## src/rtl/alu_seq_pkg.sv

```systemverilog
// alu_seq_pkg: opcodes, FSM states, flag bit positions and op classification for alu_sequencer
package alu_seq_pkg;
  typedef enum logic [3:0] {
    OP_SUM  = 4'd0,
    OP_SUB  = 4'd1,
    OP_MULT = 4'd2,
    OP_DIV  = 4'd3,
    OP_MOD  = 4'd4,
    OP_AND  = 4'd5,
    OP_OR   = 4'd6,
    OP_XOR  = 4'd7,
    OP_SHR  = 4'd8,
    OP_SHL  = 4'd9
  } opcode_t;
  typedef enum logic [1:0] {IDLE, EXEC, DONE} state_t;
  localparam int FLAG_Z = 0;
  localparam int FLAG_N = 1;
  localparam int FLAG_C = 2;
  localparam int FLAG_V = 3;
  localparam int FLAG_E = 4;
  localparam logic [3:0] OP_LAST = 4'd9;
  function automatic logic is_multicycle(input logic [3:0] op);
    return (op == OP_DIV) || (op == OP_MOD);
  endfunction
endpackage

```

## src/rtl/Alu.sv

```systemverilog
// Alu: combinational N-bit datapath exposing every operation on its own result bus
module Alu #(
  parameter int N = 4
) (
  input  logic [N-1:0] a,
  input  logic [N-1:0] b,
  output logic [N-1:0] sum,
  output logic [N-1:0] sub,
  output logic [N-1:0] mult,
  output logic [N-1:0] div,
  output logic [N-1:0] mod,
  output logic [N-1:0] and_r,
  output logic [N-1:0] or_r,
  output logic [N-1:0] xor_r,
  output logic [N-1:0] shr,
  output logic [N-1:0] shl
);
  assign sum   = a + b;
  assign sub   = a - b;
  assign mult  = a * b;
  assign div   = (b == '0) ? '0 : a / b;
  assign mod   = (b == '0) ? '0 : a % b;
  assign and_r = a & b;
  assign or_r  = a | b;
  assign xor_r = a ^ b;
  assign shr   = a >> b;
  assign shl   = a << b;
endmodule

```

## src/rtl/alu_flag_gen.sv

```systemverilog
// alu_flag_gen: combinational status flags {E,V,C,N,Z} for a selected ALU result
module alu_flag_gen
  import alu_seq_pkg::*;
#(
  parameter int N = 4
) (
  input  logic [3:0]   op,
  input  logic [N-1:0] a,
  input  logic [N-1:0] b,
  input  logic [N-1:0] result,
  input  logic         err,
  output logic [4:0]   flags
);
  logic [N:0] sum_ext;
  logic       carry;
  logic       ovf;
  // carry and overflow are rebuilt here because the Alu buses are only N bits wide
  always_comb begin
    sum_ext = {1'b0, a} + {1'b0, b};
    carry   = (op == OP_SUM) ? sum_ext[N] : (op == OP_SUB) ? (a < b) : 1'b0;
    ovf     = (op == OP_SUM) ? (a[N-1] == b[N-1]) && (result[N-1] != a[N-1]) :
              (op == OP_SUB) ? (a[N-1] != b[N-1]) && (result[N-1] != a[N-1]) : 1'b0;
    flags         = '0;
    flags[FLAG_Z] = (result == '0);
    flags[FLAG_N] = result[N-1];
    flags[FLAG_C] = carry;
    flags[FLAG_V] = ovf;
    flags[FLAG_E] = err;
  end
endmodule

```

## src/rtl/alu_sequencer.sv

```systemverilog
// alu_sequencer: valid/ready front-end for Alu with multicycle DIV/MOD; ALU_SEQ_ACCUM_EN adds an accumulator fed back as operand A
module alu_sequencer
  import alu_seq_pkg::*;
#(
  parameter int N        = 4,
  parameter int DIV_WAIT = 3
) (
  input  logic         clk,
  input  logic         rst,
  input  logic         in_valid,
  output logic         in_ready,
  input  logic [3:0]   in_op,
  input  logic [N-1:0] in_a,
  input  logic [N-1:0] in_b,
`ifdef ALU_SEQ_ACCUM_EN
  input  logic         in_acc,
`endif
  output logic         out_valid,
  input  logic         out_ready,
  output logic [N-1:0] out_result,
  output logic [4:0]   out_flags
);
  localparam int CW = (DIV_WAIT > 1) ? $clog2(DIV_WAIT) : 1;
  state_t       state;
  logic [CW-1:0] cnt;
  logic [3:0]   op_q;
  logic [N-1:0] a_q, b_q, a_sel, sel, result;
  logic [N-1:0] r_sum, r_sub, r_mult, r_div, r_mod, r_and, r_or, r_xor, r_shr, r_shl;
  logic         err;
  logic [4:0]   flags;
`ifdef ALU_SEQ_ACCUM_EN
  logic [N-1:0] acc;
  assign a_sel = in_acc ? acc : in_a;
`else
  assign a_sel = in_a;
`endif
  assign in_ready = (state == IDLE);
  assign err      = (op_q > OP_LAST) || (is_multicycle(op_q) && (b_q == '0));
  assign result   = err ? '0 : sel;

  Alu #(.N(N)) u_alu (
    .a(a_q), .b(b_q),
    .sum(r_sum), .sub(r_sub), .mult(r_mult), .div(r_div), .mod(r_mod),
    .and_r(r_and), .or_r(r_or), .xor_r(r_xor), .shr(r_shr), .shl(r_shl)
  );

  alu_flag_gen #(.N(N)) u_flags (
    .op(op_q), .a(a_q), .b(b_q), .result(result), .err(err), .flags(flags)
  );

  // pick the Alu bus named by the latched opcode
  always_comb begin
    sel = '0;
    case (op_q)
      OP_SUM:  sel = r_sum;
      OP_SUB:  sel = r_sub;
      OP_MULT: sel = r_mult;
      OP_DIV:  sel = r_div;
      OP_MOD:  sel = r_mod;
      OP_AND:  sel = r_and;
      OP_OR:   sel = r_or;
      OP_XOR:  sel = r_xor;
      OP_SHR:  sel = r_shr;
      OP_SHL:  sel = r_shl;
      default: sel = '0;
    endcase
  end

  // accept, wait out the divider, then hold the response until it is taken
  always_ff @(posedge clk or posedge rst) begin
    if (rst) begin
      state      <= IDLE;
      cnt        <= '0;
      op_q       <= '0;
      a_q        <= '0;
      b_q        <= '0;
      out_valid  <= 1'b0;
      out_result <= '0;
      out_flags  <= '0;
`ifdef ALU_SEQ_ACCUM_EN
      acc        <= '0;
`endif
    end else begin
      case (state)
        IDLE: if (in_valid) begin
          op_q  <= in_op;
          a_q   <= a_sel;
          b_q   <= in_b;
          cnt   <= (is_multicycle(in_op) && (in_b != '0)) ? CW'(DIV_WAIT - 1) : '0;
          state <= EXEC;
        end
        EXEC: if (cnt == '0) begin
          out_result <= result;
          out_flags  <= flags;
          out_valid  <= 1'b1;
          state      <= DONE;
        end else begin
          cnt <= cnt - CW'(1);
        end
        DONE: if (out_ready) begin
          out_valid <= 1'b0;
          state     <= IDLE;
`ifdef ALU_SEQ_ACCUM_EN
          acc       <= out_result;
`endif
        end
        default: state <= IDLE;
      endcase
    end
  end
endmodule

```

## config.mk

```make
export PLATFORM = ihp-sg13g2
export DESIGN_NAME = alu_sequencer
export DESIGN_NICKNAME = d
export VERILOG_FILES = /design/src/rtl/alu_seq_pkg.sv /design/src/rtl/Alu.sv /design/src/rtl/alu_flag_gen.sv /design/src/rtl/alu_sequencer.sv
export SDC_FILE = /design/constraint.sdc
export NUM_CORES = 1
export LEC_CHECK = 0
export ABC_CLOCK_PERIOD_IN_PS = 2900
export CAP_MARGIN = 20
export CORE_MARGIN = 20
export CORE_UTILIZATION = 45
export CTS_CLUSTER_DIAMETER = 60
export CTS_CLUSTER_SIZE = 5
export DETAILED_ROUTE_END_ITERATION = 16
export DONT_BUFFER_PORTS = 1
export GPL_ROUTABILITY_DRIVEN = 0
export HOLD_SLACK_MARGIN = 0.08
export PLACE_DENSITY = 0.64
export SYNTH_ARGS = -nofsm -noshare
export SYNTH_HDL_FRONTEND = slang
export SYNTH_HIERARCHICAL = 1
export SYNTH_SLANG_ARGS = --single-unit
```

## constraint.sdc

```tcl
create_clock -name clk -period 2.9 [get_ports clk]
set_input_delay 0.29 -clock clk [delete_from_list [all_inputs] [get_ports clk]]
set_output_delay 0.29 -clock clk [all_outputs]
set_load 0.005 [all_outputs]
```

== After elaboration in Yosys (flattened, before gate mapping) ==
Index checks and enable logic that the tools add are counted.

* Add/sub/neg operators: 4
* Multiply operators: 1
* Div/mod/pow operators: 2
* $lt $le $gt $ge: 2
* Eq/ne operators: 20
* Shift-type cells: 2
* Muxes and demuxes: 19
* Bitwise gates (word level): 3
* Reductions and logical operators: 20

{| class="wikitable"
|+ Operators by type and width
! kind !! count
|-
| 4-bit case mux with 10 select lines || 1
|-
| 4-bit by 3-bit == test with 1-bit output, second input constant || 5
|-
| 4-bit by 2-bit == test with 1-bit output, second input constant || 3
|-
| 4-bit logical NOT || 3
|-
| 2-bit 2-to-1 mux || 6
|-
| 4-bit 2-to-1 mux || 3
|-
| 3-bit AND reduction || 3
|-
| 4-bit == test, second input constant || 2
|-
| 2-bit inequality test, second input constant || 4
|-
| 1-bit 2-to-1 mux || 6
|-
| 2-bit case mux with 3 select lines || 1
|-
| 4-bit by 4-bit adder with 5-bit output || 1
|-
| 4-bit adder || 1
|-
| 4-bit bitwise AND || 1
|-
| 4-bit by 4-bit divider with 4-bit output || 1
|-
| 4-bit by 1-bit == test with 1-bit output, second input constant || 1
|-
| 4-bit greater-than comparator, second input constant || 1
|-
| 1-bit logical AND || 4
|-
| 2-bit logical NOT || 2
|-
| 4-bit < comparator || 1
|-
| 4-bit by 4-bit modulo with 4-bit output || 1
|-
| 4-bit by 4-bit multiplier with 4-bit output || 1
|-
| 4-bit bitwise OR || 1
|-
| 2-bit case mux with 2 select lines || 1
|-
| other kinds (14) || 19
|}

* Bits in registers: 26
* Output and inout port bits: 11
* Word-level logic and storage cells: 81

== Logic depth before layout (Yosys ltp) ==
Gate-level depths: netlist of the first run.

* Word-level depth: 9
* Gate-level depth with buffers: 18
* Gate-level depth less buffers: 16

== Modules after synthesis ==
Netlist of the first run, hierarchy kept.

{| class="wikitable"
|+ By module, submodules not included
! module !! times used !! cells each !! area an instance (um^2)
|-
| alu_sequencer || 1 || 163 || 2808.3
|-
| Alu || 1 || 186 || 1921.3
|-
| alu_flag_gen || 1 || 36 || 330.1
|}

== Worst setup path before layout of the first run ==
No wires, ideal clock.

* Path kind: register to register
* Start: register a_q[2]
* End: register out_flags[0]
* Library setup time: 119 ps
* Data arrival time: 2093 ps
* Data required time: 2781 ps
* Setup slack: 688 ps
* Cell stages (with the launch flop): 17
* Clock period less this slack: 2212 ps
* Path through: dfrbpq_1 buf_16 nand2b_2 nor3_2 a22oi_1 a221oi_1 o21ai_1 a21o_2 a21oi_1 mux2_1 mux4_1 inv_1 nand3b_1 a221oi_1 nor2_1 nor4_1 mux2_1

* Cells in the longest elaborated chain, start to end: 5

{| class="wikitable"
|+ Ends and longest elaborated chain
! element !! RTL line !! text
|-
| start: declaration || alu_sequencer.sv:27 || <nowiki>logic [N-1:0] a_q, b_q, a_sel, sel, result;</nowiki>
|-
| start signal: assignment || alu_sequencer.sv:87 || <nowiki>a_q <= a_sel;</nowiki>
|-
| 4-bit by 4-bit modulo with 4-bit output || Alu.sv:22 || <nowiki>assign mod = (b == '0) ? '0 : a % b;</nowiki>
|-
| 4-bit 2-to-1 mux || Alu.sv:22 ||
|-
| net r_mod[0] || alu_sequencer.sv:28 || <nowiki>logic [N-1:0] r_sum, r_sub, r_mult, r_div, r_mod, r_and, r_or, r_xor, r_shr, r_shl;</nowiki>
|-
| 4-bit case mux with 10 select lines || alu_sequencer.sv:54 || <nowiki>case (op_q)</nowiki>
|-
| 4-bit 2-to-1 mux || alu_sequencer.sv:39 || <nowiki>assign result = err ? '0 : sel;</nowiki>
|-
| net result[0] || alu_sequencer.sv:27 ||
|-
| 4-bit logical NOT || alu_flag_gen.sv:24 || <nowiki>flags[FLAG_Z] = (result == '0);</nowiki>
|-
| net flags[0] || alu_sequencer.sv:30 || <nowiki>logic [4:0] flags;</nowiki>
|-
| end signal: assignment || alu_sequencer.sv:94 || <nowiki>out_flags <= flags;</nowiki>
|-
| end: declaration || alu_sequencer.sv:21 || <nowiki>output logic [4:0] out_flags</nowiki>
|}

The timed path passes the listed nets, and every way through them passes these cells.
A chain may end at the register's enable or synchronous reset.

== Worst setup path after layout of the first run ==
* Start: register b_q[0]
* End: register out_flags[0]

* Cells in the longest elaborated chain, start to end: 5

{| class="wikitable"
|+ Ends and longest elaborated chain
! element !! RTL line !! text
|-
| start: declaration || alu_sequencer.sv:27 ||
|-
| start signal: assignment || alu_sequencer.sv:88 || <nowiki>b_q <= in_b;</nowiki>
|-
| 4-bit by 4-bit modulo with 4-bit output or 4-bit logical NOT (tied branches) || Alu.sv:22 ||
|-
| 4-bit 2-to-1 mux * || Alu.sv:22 ||
|-
| net r_mod[0] || alu_sequencer.sv:28 ||
|-
| 4-bit case mux with 10 select lines * || alu_sequencer.sv:54 ||
|-
| 4-bit 2-to-1 mux * || alu_sequencer.sv:39 ||
|-
| net result[0] || alu_sequencer.sv:27 ||
|-
| 4-bit logical NOT * || alu_flag_gen.sv:24 ||
|-
| net flags[0] || alu_sequencer.sv:30 ||
|}

Mark *: on every way through the listed nets, which the timed path passes. The rest lies on a longest branch.

==> results_dict.tcl, run 1 <==
set metrics [dict create \
    hp-class "in2reg" \
    vias_per_cell 6.75 \
    hold_viol 0 \
    worstMarginPinSlew_ps 311 \
    fp.dieW_um 146 \
    wl_metal4_um 374 \
    setup_viol 0 \
    cts_tree "built" \
    max_freq_mhz 397 \
    area_delta_synth_final_pct -1.72 \
    yosysUniqueCellTypes 39 \
    synthCells 385 \
    critPathLaunchType "register" \
    max_cap_viol_count 0 \
    arrival_ps 2600 \
    grt-ovfl-total 0 \
    clock_sinks 26 \
    worstSkewPairLatency_ps 200 \
    clk_pin_slew_ps 50 \
    min_period_ps 2520 \
    hold_end "op_q[1]$_DFFE_PP0P_" \
    initial_core_util 0.470 \
    ys.flop_type "dfrbpq_1" \
    holdPathStages 1 \
    cts_made_buffers 5 \
    wl_um 10200 \
    via_count 2687 \
    firstDrtPassIters 4 \
    grt_pass1_vias 2630 \
    fin_tns_setup_ps 0 \
    r2r-end "out_flags[0]$_DFFE_PP0P_" \
    maxSlewViolCount 0 \
    netlist_area_um2 5060 \
    grt_max_degree 9 \
    syn_area_per_cell_um2 13.1 \
    cts_resized 0 \
    core_area_um2 10800 \
    yosysWarnings 5 \
    hold_buffers 0 \
    worst-r2r-cell-count 16 \
    critPathRequiredTime_ps 2980 \
    grt_first_pass_wirelength_um 16100 \
    ys_seq_area_frac 0.252 \
    hpwl_um 8390 \
    endpoint_kind "register" \
    ios 27 \
    post_drt_wl_per_cell_um 25.6 \
    portBuffers 0 \
    nFillCells 701 \
    status "finished, final reports clean" \
    final_layout_size_suffix_gt1_frac 0.0503 \
    timing.rr.start "b_q[0]$_DFFE_PP0P_" \
    htree_levels 2 \
    rsz0062_at_grt "no" \
    post-route-period-util 0.869 \
    path_max_fanout 7 \
    wl_metal2_um 5150 \
    layout_common_cells "37 x nand2_1, 36 x o21ai_1, 36 x buf_1" \
    relSlewSlack 0.876 \
    metal3WireLength_um 4680 \
    yosys_register_bits 26 \
    dieArea_um2 21300 \
    drt-initial-drc-count 235 \
    cts_buffer_depth 2 \
    layout.nets 414 \
    r2r_slack_ps 380 \
    drv_fanout 0 \
    synthesis.nets 401 \
    hold_path.startpoint "in_op[1]" \
    grtUsageTotal 0.0644 \
    drc 0 \
    crit_type "reg2reg" \
    die_h_um 146 \
    taps 0 \
    rows 27 \
    layout_commonest_cell "nand2_1" \
    antenna_found_initial 0 \
    clock_skew_ps 4.68 \
    ant_nets 0 \
    cts_setup_buffers 0 \
    cts_root_buf "buf_4" \
    diodes 0 \
]
-- layout make-up --
type / count / area, um^2 / area share
timing repair buffer: 37 / 270 / 0.0544
multi-input combinational: 306 / 3220 / 0.648
clock inverter: 2 / 10.9 / 0.00219
inverter: 22 / 123 / 0.0248
sequential: 26 / 1270 / 0.256
clock buffer: 5 / 72.6 / 0.0146
-- sequential cells by signal (all words and copies together), names as in the netlist --
signal / cells
a_q: 4
b_q: 4
cnt: 2
op_q: 4
out_flags: 5
out_result: 4
out_valid: 1
state: 2
-- cells in the mapped netlist (all sizes together) (2+ instances only) --
cell    count  area share
nor2       36       0.052
xnor2       7       0.020
a221oi      8       0.023
nand2      37       0.053
nand3      10       0.018
or4         2      0.0057
a21oi      23       0.043
xor2        7       0.020
o21ai      36       0.065
nand3b      9       0.023
a22oi      16       0.034
a21o        6       0.015
buf        31       0.087
or3         2      0.0050
and3        3      0.0075
nor4        6       0.013
and2       12       0.022
dfrbpq     26        0.25
nor3       16       0.032
or2         6       0.011
mux2       26       0.093
nand2b     13       0.028
inv        22       0.024
nor2b      19       0.035
nand4       4      0.0086
-- worst max-delay path, stage by stage (launching register included) --
cell and delay (ps):
dfrbpq_1 220, buf_1 180, nand2b_2 100, nor3_2 100, a22oi_1 80, a221oi_1 320
nand2_1 130, a21o_2 170, a21oi_1 90, mux2_1 180, mux4_1 180, inv_1 30
nand3b_1 80, a221oi_1 190, nor2_1 70, nor4_1 150, mux2_1 120
-- kinds of logic after synthesis --
logic type      after synthesis  share of synthesized area
buf+inv                      53                      0.112
xor+xnor                     14                     0.0402
mux                          27                      0.101
flops                        26                      0.252
simple gates                176                      0.315
compound gates               89                      0.181
-- worst max-delay path by stage --
stage / start / endpoint / slack [ps] / cells after the start
6_report: b_q[0]$_DFFE_PP0P_ / out_flags[0]$_DFFE_PP0P_ / 380 / 16
4_1_cts: b_q[2]$_DFFE_PP0P_ / out_flags[0]$_DFFE_PP0P_ / 390 / 15
3_5_place_dp: b_q[2]$_DFFE_PP0P_ / out_flags[0]$_DFFE_PP0P_ / 420 / 15
5_1_grt: b_q[2]$_DFFE_PP0P_ / out_flags[0]$_DFFE_PP0P_ / 130 / 15
3_3_place_gp: b_q[2]$_DFFE_PP0P_ / out_flags[0]$_DFFE_PP0P_ / 450 / 15
2_1_floorplan: a_q[2]$_DFFE_PP0P_ / out_flags[0]$_DFFE_PP0P_ / 690 / 16
-- routing by layer --
metal | vias up | track usage | part of all wire
Metal5 | - | 0 | 0
Metal4 | 0 | 0 | 0.037
Metal3 | 65 | 0.103 | 0.46
Metal2 | 1242 | 0.162 | 0.50
Metal1 | 1380 | - | -
-- per-stage QoR --
step	utilization	area, um^2	hold slack, ps	std cells	setup WS [ps]
after floorplan	-	5060	270	385	688
after global placement	0.454	4890	290	391	447
after detailed placement	0.454	4890	298	391	417
after CTS	0.461	4970	207	398	395
after global routing	0.461	4970	191	398	132
final	0.461	4970	213	398	381
Power of run 1 is left out: the tool's default activity adds up to more than one toggle a clock period on the data nets, which glitch-free logic cannot reach.
==> run 2: changes to the inputs <==
- PLACE_DENSITY: 0.64 -> 0.72
==> results_dict.tcl, run 2 (synthesis results as in run 1) <==
set metrics [dict create \
    status "finished, final reports clean" \
    r2r-end "out_flags[0]$_DFFE_PP0P_" \
    arrival_ps 2690 \
    via_count 2767 \
    path_buf_inv 3 \
    cts_made_buffers 5 \
    crit_slowest_cell "dfrbpq_1" \
    ant_nets 0 \
    min_period_ps 2620 \
    hold_end "op_q[1]$_DFFE_PP0P_" \
    crit_type "reg2reg" \
    cts_resized 0 \
    area_delta_synth_final_pct -1.72 \
    grt_first_pass_wirelength_um 16000 \
    cp_top_family "compound AO/OA/AOI/OAI gates" \
    vias_per_cell 6.95 \
    clk_pin_slew_ps 50 \
    rsz0062_at_grt "no" \
    worstMarginPinSlew_ps 348 \
    post_drt_wl_per_cell_um 25.3 \
    grt_pass1_vias 2647 \
    holdPathStages 1 \
    final_layout_size_suffix_gt1_frac 0.0503 \
    cts_root_buf "buf_4" \
    max_freq_mhz 382 \
    setup_viol 0 \
    worstPathCellList "buf_1, inv_1, nand4_1, nor3_1, a221oi_1, nand2_1, a21o_2, a21oi_1, mux2_1, mux4_1, inv_1, nand3b_1, a221oi_1, nor2_1, nor4_1, mux2_1" \
    layout.nets 414 \
    grtUsageTotal 0.0627 \
    initial_core_util 0.470 \
    grt-ovfl-total 0 \
    ios 27 \
    clock_sinks 26 \
    drt-initial-drc-count 167 \
    critPathRequiredTime_ps 2980 \
    clock_skew_ps 6.43 \
    hold_path.startpoint "in_op[1]" \
    largest_reg_flops 5 \
    hpwl_um 8290 \
    critPathLaunchType "register" \
    layout_commonest_cell "nand2_1" \
    wl_um 10100 \
    hp-class "in2reg" \
    relSlewSlack 0.861 \
    r2r_slack_ps 280 \
    cts_setup_buffers 0 \
    post-route-period-util 0.903 \
    fp.dieW_um 146 \
    timing.rr.start "b_q[3]$_DFFE_PP0P_" \
    worstSkewPairLatency_ps 190 \
    grt_max_degree 9 \
    cts_tree "built" \
    path_max_fanout 8 \
    cts_buffer_depth 2 \
    worst-r2r-cell-count 16 \
    firstDrtPassIters 4 \
    rows 27 \
    portBuffers 0 \
    cpPeakStageDelay_ps 280 \
    regMostFlops "out_flags" \
    dieArea_um2 21300 \
    htree_levels 2 \
    hold_viol 0 \
    fin_tns_setup_ps 0 \
    diodes 0 \
    max_cap_viol_count 0 \
    taps 0 \
    endpoint_kind "register" \
    drv_fanout 0 \
    antenna_found_initial 0 \
    drc 0 \
    nFillCells 666 \
    layout_common_cells "37 x nand2_1, 36 x o21ai_1, 36 x buf_1" \
    core_area_um2 10800 \
    hold_buffers 0 \
    maxSlewViolCount 0 \
    die_h_um 146 \
]
[run 2: layout make-up]
| cell class | count | area, um^2 | area share |
|---|---|---|---|
| multi-input cells | 306 | 3220 | 0.648 |
| clock buffers | 5 | 72.6 | 0.0146 |
| repair buffers | 37 | 270 | 0.0544 |
| clock inverters | 2 | 10.9 | 0.00219 |
| flip-flops and latches | 26 | 1270 | 0.256 |
| inverters | 22 | 123 | 0.0248 |
[run 2: worst max path at each step]
stage / slack, ps / cells after the start / startpoint / end
2_1_floorplan: 690 / 16 / a_q[2]$_DFFE_PP0P_ / out_flags[0]$_DFFE_PP0P_
3_3_place_gp: 390 / 16 / b_q[3]$_DFFE_PP0P_ / out_flags[0]$_DFFE_PP0P_
3_5_place_dp: 350 / 16 / b_q[3]$_DFFE_PP0P_ / out_flags[0]$_DFFE_PP0P_
4_1_cts: 320 / 16 / b_q[3]$_DFFE_PP0P_ / out_flags[0]$_DFFE_PP0P_
5_1_grt: 140 / 16 / b_q[3]$_DFFE_PP0P_ / out_flags[0]$_DFFE_PP0P_
6_report: 280 / 16 / b_q[3]$_DFFE_PP0P_ / out_flags[0]$_DFFE_PP0P_
[run 2: per-layer routing]
metal | routed length (um) | global-route usage | vias up
Metal5 | 5 | 0 | -
Metal4 | 397 | 0 | 4
Metal3 | 4690 | 0.104 | 98
Metal2 | 5000 | 0.152 | 1285
Metal1 | - | - | 1380
[run 2: per-stage QoR]
step           instance area (um^2)  worst slack, ps  std cells  hold WS, ps   util
6_report                       4970              281        398          219  0.461
4_1_cts                        4970              323        398          213  0.461
3_3_place_gp                   4890              392        391          292  0.454
2_1_floorplan                  5060              688        385          270      -
5_1_grt                        4970              138        398          200  0.461
3_5_place_dp                   4890              345        391          292  0.454
Power of run 2 is left out for the same reason.
==> run 3: changes to the inputs <==
- CORE_MARGIN: 20 -> default
==> results_dict.tcl, run 3 (synthesis results as in run 1) <==
set metrics [dict create \
    drt-initial-drc-count 175 \
    grt-ovfl-total 0 \
    die_h_um 141 \
    taps 0 \
    max_freq_mhz 389 \
    cts_made_buffers 5 \
    r2r-end "out_flags[0]$_DFFE_PP0P_" \
    htree_levels 2 \
    cts_setup_buffers 0 \
    nFillCells 661 \
    clock_sinks 26 \
    hold_buffers 0 \
    drv_fanout 0 \
    maxSlewViolCount 0 \
    grt_max_degree 9 \
    grt_first_pass_wirelength_um 16200 \
    hpwl_um 8100 \
    regMostFlops "out_flags" \
    cts_tree "built" \
    holdPathStages 1 \
    critPathRequiredTime_ps 2970 \
    layout_commonest_cell "nand2_1" \
    crit_start "a_q[2]$_DFFE_PP0P_" \
    worst-r2r-cell-count 16 \
    rows 27 \
    dieArea_um2 19900 \
    wl_um 9850 \
    relSlewSlack 0.877 \
    ios 27 \
    firstDrtPassIters 4 \
    post-route-period-util 0.886 \
    diodes 0 \
    path_max_fanout 5 \
    post_drt_wl_per_cell_um 24.8 \
    fin_tns_setup_ps 0 \
    antenna_found_initial 0 \
    hold_path.startpoint "in_op[2]" \
    setup_viol 0 \
    vias_per_cell 6.94 \
    final_layout_size_suffix_gt1_frac 0.0529 \
    placed_cells 390 \
    via_count 2757 \
    portBuffers 0 \
    r2r_slack_ps 330 \
    critPathLaunchType "register" \
    largest_reg_flops 5 \
    clock_skew_ps 6.31 \
    timing.rr.start "a_q[2]$_DFFE_PP0P_" \
    final_cells 397 \
    cts_root_buf "buf_4" \
    grtUsageTotal 0.0681 \
    fp.dieW_um 141 \
    endpoint_kind "register" \
    worstMarginPinSlew_ps 308 \
    arrival_ps 2640 \
    hold_end "op_q[2]$_DFFE_PP0P_" \
    status "finished, final reports clean" \
    ant_nets 0 \
    area_delta_synth_final_pct -1.83 \
    drc 0 \
    layout.nets 413 \
    rsz0062_at_grt "no" \
    clk_pin_slew_ps 50 \
    layout_common_cells "37 x nand2_1, 36 x o21ai_1, 35 x nor2_1" \
    core_area_um2 10800 \
    min_period_ps 2570 \
    max_cap_viol_count 0 \
    cts_resized 0 \
    worstSkewPairLatency_ps 190 \
    grt_pass1_vias 2742 \
    cts_buffer_depth 2 \
    hold_viol 0 \
    crit_type "reg2reg" \
    initial_core_util 0.470 \
    hp-class "in2reg" \
]
-- run 3: critical path: stages, from the launching register on --
cell	delay, ps
dfrbpq_1	210
buf_1	140
nand2_1	160
nor3_1	130
o21ai_1	100
a221oi_1	290
nand2_1	140
a21o_2	170
a21oi_1	90
mux2_1	180
mux4_1	190
inv_1	40
nand3b_1	80
a221oi_1	190
nor2_1	70
nor4_1	140
mux2_1	120
-- run 3: per-stage QoR --
step	setup slack, ps	area, um^2	util	hold WS, ps
5_1_grt	109	4970	0.461	204
3_3_place_gp	466	4880	0.453	287
4_1_cts	355	4970	0.461	214
2_1_floorplan	688	5060	-	270
6_report	330	4970	0.461	221
3_5_place_dp	372	4880	0.453	294
-- run 3: final cells by class --
cell class	count	area (um^2)	share of cell area
clock buffer	5	72.6	0.0146
inverter	22	123	0.0248
multi-input combinational	306	3220	0.649
clock inverter	2	10.9	0.00219
sequential	26	1270	0.256
timing repair buffer	36	265	0.0533
-- run 3: worst max path at each step --
| stage | end | cells past startpoint |
|---|---|---|
| 3_5_place_dp | out_flags[0]$_DFFE_PP0P_ | 16 |
| 5_1_grt | out_flags[0]$_DFFE_PP0P_ | 16 |
| 2_1_floorplan | out_flags[0]$_DFFE_PP0P_ | 16 |
| 4_1_cts | out_flags[0]$_DFFE_PP0P_ | 16 |
| 6_report | out_flags[0]$_DFFE_PP0P_ | 16 |
| 3_3_place_gp | out_flags[0]$_DFFE_PP0P_ | 16 |
-- run 3: layer usage --
layer   wire (um)  track usage
Metal4        328            0
Metal3       4520        0.113
Metal5          0            0
Metal2       5010        0.165
Power of run 3 is left out for the same reason.
